$ cat config.mk
export PLATFORM = asap7
export DESIGN_NAME = approx_mul_err_stats
export DESIGN_NICKNAME = d
export VERILOG_FILES = /design/src/rtl/approx_mul_pkg.sv /design/src/rtl/approx_mul_err_calc.sv /design/src/rtl/approx_mul_err_stats.sv
export SDC_FILE = /design/constraint.sdc
export NUM_CORES = 1
export LEC_CHECK = 0
export BUFFER_PORTS_ARGS = -buffer_cell BUFx2_ASAP7_75t_R
export CAP_MARGIN = 25
export CELL_PAD_IN_SITES_DETAIL_PLACEMENT = 0
export CELL_PAD_IN_SITES_GLOBAL_PLACEMENT = 2
export CORE_MARGIN = 0.75
export CORE_UTILIZATION = 35
export CORNER = BC
export DETAILED_ROUTE_END_ITERATION = 10
export PLACE_DENSITY = 0.69
export RECOVER_POWER = 100
export SLEW_MARGIN = 20
export SYNTH_ARGS = -nofsm -noshare
export SYNTH_HDL_FRONTEND = slang
export SYNTH_SLANG_ARGS = --single-unit
$ cat constraint.sdc
# times in ps, capacitances in fF
create_clock -name clk -period 1070 [get_ports clk]
set_input_delay 160.5 -clock clk [delete_from_list [all_inputs] [get_ports clk]]
set_output_delay 160.5 -clock clk [all_outputs]
set_load 2 [all_outputs]
$ cat src/rtl/approx_mul_pkg.sv
// Purpose: shared types, widths and helpers for approximate-multiplier evaluation blocks.
// Latency: n/a (package only).
// Backpressure: n/a.
package approx_mul_pkg;

  typedef enum logic [1:0] {
    IDLE  = 2'd0,
    ACCUM = 2'd1,
    DRAIN = 2'd2,
    DONE  = 2'd3
  } state_e;

  localparam int PROD_W = 16;  // 8x8 unsigned product
  localparam int ED_W   = 16;  // |z_approx - x*y| never exceeds 65535
  localparam int SQ_W   = 32;  // ED squared

  // Absolute difference of two unsigned products via a 17-bit signed difference.
  // The magnitude always fits in ED_W bits, because both operands are PROD_W-bit unsigned values.
  function automatic logic [ED_W-1:0] abs_diff17(input logic [PROD_W-1:0] a,
                                                  input logic [PROD_W-1:0] b);
    logic signed [PROD_W:0] d;
    logic signed [PROD_W:0] m;
    d = $signed({1'b0, a}) - $signed({1'b0, b});
    m = -d;
    return d[PROD_W] ? m[ED_W-1:0] : d[ED_W-1:0];
  endfunction

endpackage

$ cat src/rtl/approx_mul_err_calc.sv
// Purpose: registered error-distance stage: exact x*y, signed difference to z_approx, |diff|.
// Latency: 1 cycle from in_vld to s1_v/ed.
// Backpressure: none; the caller only pulses in_vld on accepted samples.
// Ports: clk, rst_n (async low); clr drops the pipeline valid; in_vld/x/y/z_approx is the
//        sample in; s1_v/ed is the registered error distance.
module approx_mul_err_calc
  import approx_mul_pkg::*;
(
  input  logic              clk,
  input  logic              rst_n,
  input  logic              clr,
  input  logic              in_vld,
  input  logic [7:0]        x,
  input  logic [7:0]        y,
  input  logic [15:0]       z_approx,
  output logic              s1_v,
  output logic [ED_W-1:0]   ed
);

  logic [PROD_W-1:0] exact;

  assign exact = PROD_W'(x) * PROD_W'(y);

  always_ff @(posedge clk or negedge rst_n) begin
    if (!rst_n) begin
      s1_v <= 1'b0;
      ed   <= '0;
    end else if (clr) begin
      s1_v <= 1'b0;
      ed   <= '0;
    end else begin
      s1_v <= in_vld;
      if (in_vld) begin
        ed <= abs_diff17(z_approx, exact);
      end
    end
  end

endmodule

$ cat src/rtl/approx_mul_err_stats.sv
// Purpose: accumulates ED statistics (sum, sum of squares, max, error count) over a programmed run.
// Latency: a sample accepted at edge n is reflected in the results at edge n+1; done rises 2 edges after the last accept.
// Backpressure: in_ready is high only in ACCUM while samples remain; it never depends on in_valid.
// Ports: clk, rst_n (async low); start/num_samples launch a run; in_valid/in_ready/x/y/z_approx
//        is the sample stream; busy/done report progress; sum_ed/sum_sq/max_ed/err_cnt are the results.
module approx_mul_err_stats
  import approx_mul_pkg::*;
#(
  parameter int CNT_W = 16
) (
  input  logic                  clk,
  input  logic                  rst_n,
  input  logic                  start,
  input  logic [CNT_W-1:0]      num_samples,
  input  logic                  in_valid,
  output logic                  in_ready,
  input  logic [7:0]            x,
  input  logic [7:0]            y,
  input  logic [15:0]           z_approx,
  output logic                  busy,
  output logic                  done,
  output logic [ED_W+CNT_W-1:0] sum_ed,
  output logic [SQ_W+CNT_W-1:0] sum_sq,
  output logic [ED_W-1:0]       max_ed,
  output logic [CNT_W-1:0]      err_cnt
);

  state_e             state;
  logic [CNT_W-1:0]   accepted;
  logic [CNT_W-1:0]   num_q;
  logic               accept;
  logic               start_ok;
  logic               s1_v;
  logic [ED_W-1:0]    ed;
  logic [SQ_W-1:0]    ed_sq;

  assign in_ready = (state == ACCUM) && (accepted < num_q);
  assign accept   = in_valid && in_ready;
  // start is only honoured between runs; the same pulse clears the pipeline and results
  assign start_ok = start && ((state == IDLE) || (state == DONE));
  assign ed_sq    = SQ_W'(ed) * SQ_W'(ed);

  approx_mul_err_calc u_calc (
    .clk      (clk),
    .rst_n    (rst_n),
    .clr      (start_ok),
    .in_vld   (accept),
    .x        (x),
    .y        (y),
    .z_approx (z_approx),
    .s1_v     (s1_v),
    .ed       (ed)
  );

  // Run control; busy/done are registered alongside the state.
  always_ff @(posedge clk or negedge rst_n) begin
    if (!rst_n) begin
      state    <= IDLE;
      accepted <= '0;
      num_q    <= '0;
      busy     <= 1'b0;
      done     <= 1'b0;
    end else begin
      case (state)
        IDLE, DONE: begin
          if (start) begin
            num_q    <= num_samples;
            accepted <= '0;
            if (num_samples == '0) begin
              state <= DONE;
              busy  <= 1'b0;
              done  <= 1'b1;
            end else begin
              state <= ACCUM;
              busy  <= 1'b1;
              done  <= 1'b0;
            end
          end
        end
        ACCUM: begin
          if (accept) begin
            accepted <= accepted + CNT_W'(1);
            if (accepted == num_q - CNT_W'(1)) begin
              state <= DRAIN;
            end
          end
        end
        DRAIN: begin
          // s1_v low means the last sample's stage-2 update has already been written
          if (!s1_v) begin
            state <= DONE;
            busy  <= 1'b0;
            done  <= 1'b1;
          end
        end
        default: begin
          state <= IDLE;
          busy  <= 1'b0;
          done  <= 1'b0;
        end
      endcase
    end
  end

  // Stage 2: accumulators are wide enough for 2^CNT_W-1 worst-case samples, so no saturation.
  always_ff @(posedge clk or negedge rst_n) begin
    if (!rst_n) begin
      sum_ed  <= '0;
      sum_sq  <= '0;
      max_ed  <= '0;
      err_cnt <= '0;
    end else if (start_ok) begin
      sum_ed  <= '0;
      sum_sq  <= '0;
      max_ed  <= '0;
      err_cnt <= '0;
    end else if (s1_v) begin
      sum_ed  <= sum_ed + (ED_W+CNT_W)'(ed);
      sum_sq  <= sum_sq + (SQ_W+CNT_W)'(ed_sq);
      if (ed > max_ed) begin
        max_ed <= ed;
      end
      err_cnt <= err_cnt + CNT_W'(ed != '0);
    end
  end

endmodule

Word level (Yosys, flattened, before mapping)
Cells that the tools add are included.
Word-level totals
  logic and storage cells: 78
  flip-flop bits (word level): 165
  bits of input ports: 52
  output and inout port bits: 115
Cells by class
  equal/unequal tests: 8
  muxes and demuxes: 30
  reduce and logical (&&, ||, !) cells: 18
  multipliers: 2
  $lt $le $gt $ge: 2
  add/subtract/negate cells: 7
Operators with widths (number)
  2-to-1 mux 16 bit: 10
  2-to-1 mux 48 bit: 2
  2-to-1 mux 32 bit: 2
  adder 48 x 32 -> 48 bit: 1
  adder 32 x 16 -> 32 bit: 1
  multiplier 16 x 16 -> 32 bit: 1
  case mux 16 bit (2 select lines): 1
  subtractor 16 x 16 -> 17 bit: 1
  adder 16 x 1 -> 16 bit: 1
  adder 16 x 1 -> 16 bit (second input constant): 1
  equality test 16 bit: 1
  > comparator 16 bit: 1
  logical NOT 16 bit: 1
  less-than comparator 16 bit: 1
  multiplier 8 x 8 -> 16 bit: 1
  negation 16 bit: 1
  nonzero test 16 bit: 1
  subtractor 16 x 1 -> 16 bit (second input constant): 1
  2-to-1 mux 2 bit: 5
  nonzero test 2 bit: 5
  2-to-1 mux 1 bit: 7
  case mux 2 bit (3 select lines): 1
  AND reduction 3 bit: 2
  equality test 2 bit (second input constant): 2
  10 further kinds: 16

Longest topological paths before layout
Gate-level depths: netlist (run 1).
  depth after elaboration: 6
  depth in mapped cells: 27
  gate-level depth less buffers: 24

Cells and area by module
A second synthesis (run 1) with hierarchy kept.
Unflattened totals
  cells, all modules: 2505
  area, all modules: 310.146 sq um
By module, submodules not included
  approx_mul_err_stats: instances 1, sequential area each 56.104 sq um, cells each 2011, area each 252.905 sq um
  approx_mul_err_calc: instances 1, sequential area each 6.444 sq um, cells each 494, area each 57.241 sq um

Least setup slack after synthesis (run 1)
No wires, ideal clock.
  path kind: reg2reg
  start: register u_calc.ed[1]
  end: register sum_sq[38]
  arrival time: 703.4 ps
  cell stages (with the launch flop): 26
  period minus slack after synthesis: 718.0 ps
  library setup time: 14.6 ps
  required time: 1055.4 ps
  slack: 352.0 ps
  buffers on the path: 3
  path through: DFFASRHQNx1 BUFx3 BUFx2 NOR2x1 FAx1 INVx1 FAx1 INVx1 AND3x1 BUFx3 FAx1 XOR2x2 FAx1 INVx1 FAx1 MAJx2 OA21x2 OA31x2 OA21x2 OA211x2 OA21x2 OA22x2 AO31x2 OR4x1 XNOR2x2 AND2x2
On the way
  word-level cells in the longest chain between the ends: 4
Ends and longest elaborated chain
  start, declared: RTL line approx_mul_err_calc.sv:17  | output logic [ED_W-1:0] ed
  start signal, assigned: RTL line approx_mul_err_calc.sv:34  | ed <= abs_diff17(z_approx, exact);
  multiplier 16 x 16 -> 32 bit: RTL line approx_mul_err_stats.sv:41  | assign ed_sq = SQ_W'(ed) * SQ_W'(ed);
  adder 48 x 32 -> 48 bit: RTL line approx_mul_err_stats.sv:119  | sum_sq <= sum_sq + (SQ_W+CNT_W)'(ed_sq);
  2-to-1 mux 48 bit: RTL line approx_mul_err_stats.sv:117  | end else if (s1_v) begin
  2-to-1 mux 48 bit: RTL line approx_mul_err_stats.sv:112  | end else if (start_ok) begin
  end signal, assigned: RTL line approx_mul_err_stats.sv:119
  end, declared: RTL line approx_mul_err_stats.sv:23  | output logic [SQ_W+CNT_W-1:0] sum_sq,
No other way between the ends. The select of a mux whose other input is x is not followed.
A chain may end at the register's enable or synchronous reset.

Final worst setup path (run 1)
  start: register u_calc.ed[2]
  end: register sum_sq[38]
Same word-level chain as after synthesis.

==> flow_summary.ini, run 1 <==
[cells_and_area]
multi_input_area_um2 = 214
nNetsFinal = 2939
syn_to_final_growth_pct = 8.99
regArea_um2 = 62.5
diodes = 0
fillerInstances = 4504
layout-drive-gt1-share_pct = 35.6

[logic_synthesis]
synth_area_um2 = 305
synth-main-ff-cell = DFFASRHQNx1
synth.distinct_cells = 52
syn_area_per_cell_um2 = 0.124
synth-async-reset-ratio_pct = 100
syn_inst = 2460
synth_top_area_cell = DFFASRHQNx1
yosysWarningCount = 1
synth_commonest_cells = 417 x INVx1, 210 x XNOR2x2, 195 x FAx1
post-synth-top-area-fraction_pct = 20.5
synth_most_common_cell = INVx1
synth_seq_cells = 165
ys_seq_area_share_pct = 20.5
synthTopCellsByArea = DFFASRHQNx1 20%, FAx1 13%, XNOR2x2 11%, INVx1 6.0%, XOR2x2 4.1%

[power]
vdd_drop_max_mv = 2.01
switching_power_w = 0.000330
combPwrFrac_pct = 47.8
power_density_nw_per_um2 = 2510
p_leak_nw = 227
p_seq_share_pct = 17.0
swShare_pct = 39.4
p_int_w = 0.000506
clkPwrFrac_pct = 35.3

[detailed_routing]
drcViolationCount = 0
ant_nets = 0
vias_per_cell = 7.21
routed-via-count = 21500
drt-initial-drc-count = 555
wl_per_cell_um = 2.46
drt_wl_total_mm = 7.33
firstDrtPassIters = 5

[global_route]
grt_overflow = 0
grt_pass1_wl_mm = 11.2
grt_use_total_pct = 9.23
first_global_vias = 19900
grt_max_degree = 74

[clocking]
cts_buffers = 17
clock_path_buffers = 2
cts_tree = done
clk_pin_slew_ps = 14
cts.sinks = 165
cts_setup_buffers = 0
cts_resized = 0
clk_latency_ps = 68
cts_hold_buf = 0
cts_root_buf = BUFx8
h-tree-depth = 4

[placed_design]
io_buffer_count = 166
place_ws_ps = 238
dp_hpwl_mm = 5.72
gp_congestion = 0.564

[timing]
fmax_mhz = 1200
setup_slack_ps = 238
worstMarginPinSlew_ps = 263
hold_viol_final = 0
setup_viol = 0
period_minus_slack_ps = 832
finalMaxSlewViolations = 0
period_share_pct = 77.8
fin_worst_skew_ps = 10.6
slew_headroom_pct = 17.7
tns_ps = 0
rsz0062_at_grt = no

[critical_path]
crit_type = reg2reg
crit_family = adder cells
cpMostUsedCell = FAx1
end_kind = register
worstPathCellList = NOR2x1 -> FAx1 -> INVx1 -> FAx1 -> INVx1 -> AND3x1 -> FAx1 -> XOR2x2 -> FAx1 -> INVx1 -> FAx1 -> MAJx2 -> OA21x2 -> OA31x2 -> OA21x2 -> OA211x2 -> OA21x2 -> OA22x2 -> AO31x2 -> OR4x1 -> XNOR2x2 -> AND2x2
crit_fanout = 23
cpPeakStageDelay_ps = 104
crit_buf_inv = 3
required_ps = 1121
critPathLaunchType = register
crit_arrival_ps = 884
slowest_stage = DFFASRHQNx1

[floorplan]
io_pins = 167
die-area_um2 = 963
rows = 109
die_width_um = 31.0
fp.dieH_um = 31.0
core-area_um2 = 868
initial_core_util_pct = 35.2

[job]
cap_viol_max_count = 0

[hold_path]
hold_class = reg2reg

[outcome]
status = complete, no violations
[power by group through the flow]
stage / clock network (W) / logic, W / registers, W
detailed placement: 0 / 0.000402 / 0.000146
finish: 0.000295 / 0.000400 / 0.000142
CTS: 0.000300 / 0.000402 / 0.000142
global route: 0.000309 / 0.000418 / 0.000142
global placement: 0 / 0.000400 / 0.000146
floorplan: 0 / 0.000377 / 0.000145
[registers in the layout, indices dropped and copies added (netlist names)]
| name | flops |
|---|---|
| err_cnt | 16 |
| u_calc.ed | 16 |
| busy | 1 |
| u_calc.s1_v | 1 |
| sum_sq | 48 |
| max_ed | 16 |
| done | 1 |
| num_q | 16 |
| accepted | 16 |
| sum_ed | 32 |
| state | 2 |
[placed cells by master, fill, tap and decap left out, types with 96 or more instances in the layout]
cell / netlist / routed
INVx1: 417 / 417
NOR2x1: 139 / 139
BUFx2: 110 / 171
FAx1: 195 / 195
AO21x1: 121 / 122
MAJx2: 96 / 96
DFFASRHQNx1: 165 / 165
NAND2x1: 141 / 141
TIEHIx1: 1 / 165
XNOR2x2: 210 / 210
AND3x1: 98 / 98
AND2x2: 139 / 139
[worst paths after layout]
| check | startpoint | to | slack (ps) | cells past startpoint |
|---|---|---|---|---|
| worst min-delay path | busy$_DFFE_PN0P_ | busy$_DFFE_PN0P_ | 39 | 1 |
| min in group asynchronous | rst_n | sum_sq[35]$_DFFE_PN0P_ | 119 | 1 |
| worst max register to register | u_calc.ed[2]$_DFFE_PN0P_ | sum_sq[38]$_DFFE_PN0P_ | 238 | 22 |
| max in group asynchronous | rst_n | max_ed[3]$_DFFE_PN0P_ | 720 | 3 |
| worst min register to register | busy$_DFFE_PN0P_ | busy$_DFFE_PN0P_ | 39 | 1 |
| worst max-delay path | u_calc.ed[2]$_DFFE_PN0P_ | sum_sq[38]$_DFFE_PN0P_ | 238 | 22 |
[worst reg2reg max path: cells and delay by family (launching register included)]
kind	cells	stage delay, ps
buffers and inverters	3	63
and+or+nand+nor	4	142
AOI/OAI and AO/OA	7	161
xor gates and xnor gates	2	54
DFF	1	104
adders and majority gates	6	297
[routing by layer]
metal  up-vias  GRT usage [%]  routed length (µm)
M7           -              0                   0
M6           0              0                   0
M5           0           2.03                 196
M4         159           2.12                 477
M3         962           18.0                3570
M2       12600           22.9                3090
M1        7757              -                   -
[layout make-up]
cell class | instances | share of cell area (%)
tie | 165 | 2.17
inverter | 418 | 5.50
timing repair buffer | 178 | 3.93
clock inverter | 15 | 1.22
multi-input combinational | 1747 | 64.4
sequential | 165 | 18.8
clock buffer | 17 | 1.59
tap | 273 | 2.39
[through the flow]
step / utilization, % / hold slack (ps) / power [W] / cell area [µm²] / cells
after detailed placement: 37.3 / 39.4 / 0.000548 / 324 / 2945
after CTS: 38.4 / 39.6 / 0.000844 / 333 / 2977
after global placement: 37.3 / 38.2 / 0.000545 / 324 / 2945
after floorplan: - / 37.0 / 0.000522 / 313 / 2624
after global routing: 38.4 / 40.6 / 0.000869 / 333 / 2978
final: 38.4 / 38.9 / 0.000836 / 333 / 2978
[logic make-up after synthesis]
| family | synth area share (%) |
|---|---|
| AND/OR/NAND/NOR | 22.8 |
| buffers and inverters | 9.29 |
| AO/OA/AOI/OAI | 14.6 |
| XOR/XNOR | 15.7 |
| adder cells (fa/ha/maj) | 17.2 |
| flip-flops | 20.5 |
| other | 0.0143 |
Power figures use the tool's default switching activity.
==> run 2, diff against run 1 <==
==> constraint.sdc (replaced) <==
# times in ps, capacitances in fF
create_clock -name clk -period 850 [get_ports clk]
set_input_delay 127.5 -clock clk [delete_from_list [all_inputs] [get_ports clk]]
set_output_delay 127.5 -clock clk [all_outputs]
set_load 2 [all_outputs]
==> flow_summary.ini, run 2 (synthesized netlist as in run 1, its figures left out) <==
[critical_path]
crit_fanout = 15
worstPathCellList = NOR2x1 -> XNOR2x2 -> FAx1 -> INVx1 -> AND3x1 -> FAx1 -> XOR2x2 -> FAx1 -> INVx1 -> FAx1 -> MAJx2 -> OA21x2 -> OA31x2 -> OA21x2 -> OA211x2 -> OA21x2 -> OA22x2 -> AO31x2 -> OR4x1 -> XNOR2x2 -> AND2x2
crit_type = reg2reg
required_ps = 899
critPathLaunchType = register
r2r_setup_slack_ps = 93
r2r-start = u_calc.ed[6]$_DFFE_PN0P_
reg2reg_to = sum_sq[38]$_DFFE_PN0P_
reg2reg_depth = 21
end_kind = register
cpPeakStageDelay_ps = 85
cpMostUsedCell = FAx1
slowest_stage = DFFASRHQNx1
crit_arrival_ps = 806

[detailed_routing]
firstDrtPassIters = 6
vias_per_cell = 7.15
routed-via-count = 21400
drt_wl_total_mm = 7.33
m2Wirelength_mm = 3.14
drcViolationCount = 0
drt-initial-drc-count = 521
routed-wl-m4_um = 412
wl_per_cell_um = 2.44
ant_nets = 0
wl_m3_mm = 3.63

[global_route]
grt_max_degree = 90
grt_pass1_wl_mm = 11.3
first_global_vias = 20200
grt_use_total_pct = 9.30
grt_overflow = 0

[cells_and_area]
fillerInstances = 4401
syn_to_final_growth_pct = 9.47
reg_top3 = sum_sq: 48 flops, sum_ed: 32 flops
final_common_cell = INVx1
multi_input_area_um2 = 214
utilization_pct = 38.5
final_cell_mix = 417 x INVx1, 210 x XNOR2x2, 195 x FAx1
diodes = 0
largest_register = sum_sq
regArea_um2 = 62.5
design_area_um2 = 334
layout-drive-gt1-share_pct = 36.0
nNetsFinal = 2959
largest_register_ffs = 48

[clocking]
h-tree-depth = 4
clock_path_buffers = 2
cts_buffers = 17
clk_latency_ps = 67
cts_setup_buffers = 0
cts_tree = done
clk_pin_slew_ps = 14
cts.sinks = 165
cts_hold_buf = 0
cts_root_buf = BUFx8
cts_resized = 0

[placed_design]
place_area_um2 = 326
io_buffer_count = 166
dp_hpwl_mm = 5.83
gp_congestion = 0.552

[floorplan]
fp.dieH_um = 31.0
rows = 109
core-area_um2 = 868
die_width_um = 31.0
io_pins = 167
initial_core_util_pct = 35.2
die-area_um2 = 963

[power]
power_w = 0.00105
power_density_nw_per_um2 = 3150
p_leak_nw = 230
vdd_drop_max_mv = 2.32

[timing]
holdWs_ps = 38.5
finalMaxSlewViolations = 0
fin_worst_skew_ps = 9.72
slew_headroom_pct = 14.6
setup_viol = 0
period_share_pct = 89.1
fmax_mhz = 1320
period_minus_slack_ps = 757
hold_viol_final = 0
tns_ps = 0
worstMarginPinSlew_ps = 273
rsz0062_at_grt = no

[hold_path]
min_to = busy$_DFFE_PN0P_
hold_class = reg2reg
hold_path.startpoint = busy$_DFFE_PN0P_
min_path_cells = 1

[outcome]
status = complete, no violations

[job]
cap_viol_max_count = 0
==> run 2: worst max path at each step <==
stage                                   start                     end  slack (ps)  depth (start not counted)
floorplan            u_calc.ed[1]$_DFFE_PN0P_  sum_sq[38]$_DFFE_PN0P_         132                         25
global placement    u_calc.ed[10]$_DFFE_PN0P_  sum_sq[44]$_DFFE_PN0P_         112                         22
detailed placement   u_calc.ed[6]$_DFFE_PN0P_  sum_sq[38]$_DFFE_PN0P_         101                         21
CTS                  u_calc.ed[5]$_DFFE_PN0P_  sum_sq[38]$_DFFE_PN0P_         106                         22
global route         u_calc.ed[5]$_DFFE_PN0P_  sum_sq[38]$_DFFE_PN0P_          66                         20
finish               u_calc.ed[6]$_DFFE_PN0P_  sum_sq[38]$_DFFE_PN0P_          93                         21
==> run 2: area by class of cell <==
cell class / instances / share of cell area, %
Sequential cell: 165 / 18.7
Timing Repair Buffer: 198 / 4.46
Tie cell: 165 / 2.16
Clock buffer: 18 / 1.64
Tap cell: 273 / 2.38
Clock inverter: 14 / 1.06
Inverter: 418 / 5.47
Multi-Input combinational cell: 1747 / 64.1
==> run 2: worst max-delay path: cells and delay by family, from the launching register on <==
kind,cells,cell delay [ps]
AOI/OAI and AO/OA,7,157
adders and majority gates,5,237
buffers and inverters,2,45
and+or+nand+nor,4,117
xor gates and xnor gates,3,88
DFF,1,85
==> run 2: routing by layer <==
metal	track usage (%)	part of all wire (%)
M2	23.1	43
M3	18.8	49
M4	1.67	5.6
M5	1.67	2.0
M6	0	0
M7	0	0
==> run 2: through the flow <==
| step | setup slack, ps | std cells |
|---|---|---|
| floorplan | 132 | 2624 |
| global placement | 112 | 2963 |
| detailed placement | 101 | 2966 |
| CTS | 106 | 2998 |
| global route | 66.2 | 2998 |
| finish | 92.8 | 2998 |
==> run 2: where the power goes <==
part	internal, W	total (W)	switching (W)
clock network	0.000203	0.000369	0.000167
logic	0.000259	0.000506	0.000246
registers	0.000179	0.000179	0
==> run 3, diff against run 2 <==
--- a/config.mk
+++ b/config.mk
@@ -5,7 +5,7 @@
 export SDC_FILE = /design/constraint.sdc
 export NUM_CORES = 1
 export LEC_CHECK = 0
-export BUFFER_PORTS_ARGS = -buffer_cell BUFx2_ASAP7_75t_R
+export BUFFER_PORTS_ARGS = -buffer_cell BUFx3_ASAP7_75t_R
 export CAP_MARGIN = 25
 export CELL_PAD_IN_SITES_DETAIL_PLACEMENT = 0
 export CELL_PAD_IN_SITES_GLOBAL_PLACEMENT = 2
==> flow_summary.ini, run 3 (synthesized netlist as in run 1, its figures left out) <==
[global_route]
grt_pass1_wl_mm = 11.2
grt_overflow = 0
grt_max_degree = 89
first_global_vias = 20200
grt_use_total_pct = 9.19

[cells_and_area]
diodes = 0
layout-drive-gt1-share_pct = 35.9
reg_top3 = sum_sq: 48 flops, sum_ed: 32 flops
regArea_um2 = 62.5
fillerInstances = 4536
syn_to_final_growth_pct = 9.11
final_cell_mix = 417 x INVx1, 210 x XNOR2x2, 195 x FAx1
multi_input_area_um2 = 214
nNetsFinal = 2953
largest_register = sum_sq
largest_register_ffs = 48
final_common_cell = INVx1

[timing]
setup_viol = 0
period_minus_slack_ps = 772
rsz0062_at_grt = no
holdWs_ps = 38.8
slew_headroom_pct = -5.81
period_share_pct = 90.9
fmax_mhz = 1290
fin_worst_skew_ps = 10.6
finalMaxSlewViolations = 70
hold_viol_final = 0
worstMarginPinSlew_ps = 339
tns_ps = 0

[critical_path]
r2r-start = u_calc.ed[3]$_DFFE_PN0P_
critPathLaunchType = register
worstPathCellList = BUFx2 -> INVx1 -> FAx1 -> INVx1 -> FAx1 -> INVx1 -> AND3x1 -> FAx1 -> XOR2x2 -> FAx1 -> INVx1 -> FAx1 -> MAJx2 -> OA21x2 -> OA31x2 -> OA21x2 -> OA211x2 -> OA21x2 -> OA22x2 -> AO31x2 -> OR4x1 -> XNOR2x2 -> AND2x2
r2r_setup_slack_ps = 78
end_kind = register
required_ps = 900
cpMostUsedCell = FAx1
crit_type = reg2reg
slowest_stage = FAx1
reg2reg_to = sum_sq[38]$_DFFE_PN0P_
crit_arrival_ps = 823
crit_fanout = 23
cpPeakStageDelay_ps = 80
reg2reg_depth = 23

[power]
vdd_drop_max_mv = 1.75
power_density_nw_per_um2 = 3110
p_leak_nw = 230

[detailed_routing]
drt-initial-drc-count = 459
firstDrtPassIters = 3
ant_nets = 0
wl_per_cell_um = 2.44
drcViolationCount = 0
drt_wl_total_mm = 7.31
routed-via-count = 21400
vias_per_cell = 7.17

[floorplan]
die_width_um = 31.0
die-area_um2 = 963
io_pins = 167
core-area_um2 = 868
initial_core_util_pct = 35.2
fp.dieH_um = 31.0
rows = 109

[clocking]
cts_buffers = 17
cts_resized = 0
h-tree-depth = 4
cts_setup_buffers = 0
clk_latency_ps = 67
cts_hold_buf = 0
clock_path_buffers = 2
cts_root_buf = BUFx8
cts.sinks = 165
cts_tree = done
clk_pin_slew_ps = 14

[outcome]
failed_checks = slew limit
status = finished with violations

[hold_path]
hold_class = reg2reg
hold_path.startpoint = busy$_DFFE_PN0P_
min_path_cells = 1
min_to = busy$_DFFE_PN0P_

[placed_design]
gp_congestion = 0.549
io_buffer_count = 166
dp_hpwl_mm = 5.75

[job]
cap_viol_max_count = 0
==> run 3: cell count changes in the layout (fill, tap and decap cells not counted), sizes merged <==
cell,previous run,this run
BUF,216,211
CKINVDC,9,4
INV,423,426
==> run 3: through the flow <==
step                total power, W  instance area [µm²]  instances  util [%]  worst slack (ps)
floorplan                 0.000657                  313       2624         -               132
finish                     0.00104                  333       2991      38.4              77.7
CTS                        0.00105                  335       2991      38.7              86.6
global placement          0.000687                  327       2958      37.7               109
detailed placement        0.000690                  328       2960      37.8              91.5
global route               0.00108                  333       2991      38.4              43.5
==> run 3: report_power, final <==
group          internal [W]  leakage (nW)  switching (W)  total [W]
registers          0.000179          17.5              0   0.000179
clock network      0.000202          6.69       0.000154   0.000356
logic              0.000260           206       0.000243   0.000503
total              0.000641           230       0.000397    0.00104
==> run 3: worst max path at each step <==
| stage | slack (ps) | cells after the start | startpoint | to |
|---|---|---|---|---|
| floorplan | 132 | 25 | u_calc.ed[1]$_DFFE_PN0P_ | sum_sq[38]$_DFFE_PN0P_ |
| global placement | 109 | 22 | u_calc.ed[12]$_DFFE_PN0P_ | sum_sq[44]$_DFFE_PN0P_ |
| detailed placement | 91 | 23 | u_calc.ed[3]$_DFFE_PN0P_ | sum_sq[38]$_DFFE_PN0P_ |
| CTS | 87 | 23 | u_calc.ed[3]$_DFFE_PN0P_ | sum_sq[38]$_DFFE_PN0P_ |
| global route | 43 | 23 | u_calc.ed[3]$_DFFE_PN0P_ | sum_sq[38]$_DFFE_PN0P_ |
| finish | 78 | 23 | u_calc.ed[3]$_DFFE_PN0P_ | sum_sq[38]$_DFFE_PN0P_ |
==> run 3: layer usage <==
| layer | part of all wire [%] | wire length [µm] | up-vias | global-route usage [%] |
|---|---|---|---|---|
| M5 | 1.7 | 126 | 0 | 1.51 |
| M4 | 5.4 | 396 | 127 | 1.85 |
| M3 | 50 | 3680 | 844 | 19.0 |
| M6 | 0 | 0 | 0 | 0 |
| M1 | - | - | 7787 | - |
| M2 | 43 | 3110 | 12700 | 22.2 |
| M7 | 0 | 0 | - | 0 |
==> run 3: worst max-delay path, delay by kind of cell (launching register included) <==
family,cells,cell delay (ps)
adder cells (fa/ha/maj),6,285
AO/OA/AOI/OAI,7,156
buffers and inverters,5,138
AND/OR/NAND/NOR,3,80
XOR/XNOR,2,54
flip-flops,1,38
==> run 3: final cells by class <==
class | instances | area share, %
Sequential cell | 165 | 18.8
Clock buffer | 19 | 1.68
Inverter | 418 | 5.49
Tie cell | 165 | 2.17
Timing Repair Buffer | 192 | 4.54
Multi-Input combinational cell | 1747 | 64.3
Clock inverter | 12 | 0.630
Tap cell | 273 | 2.39
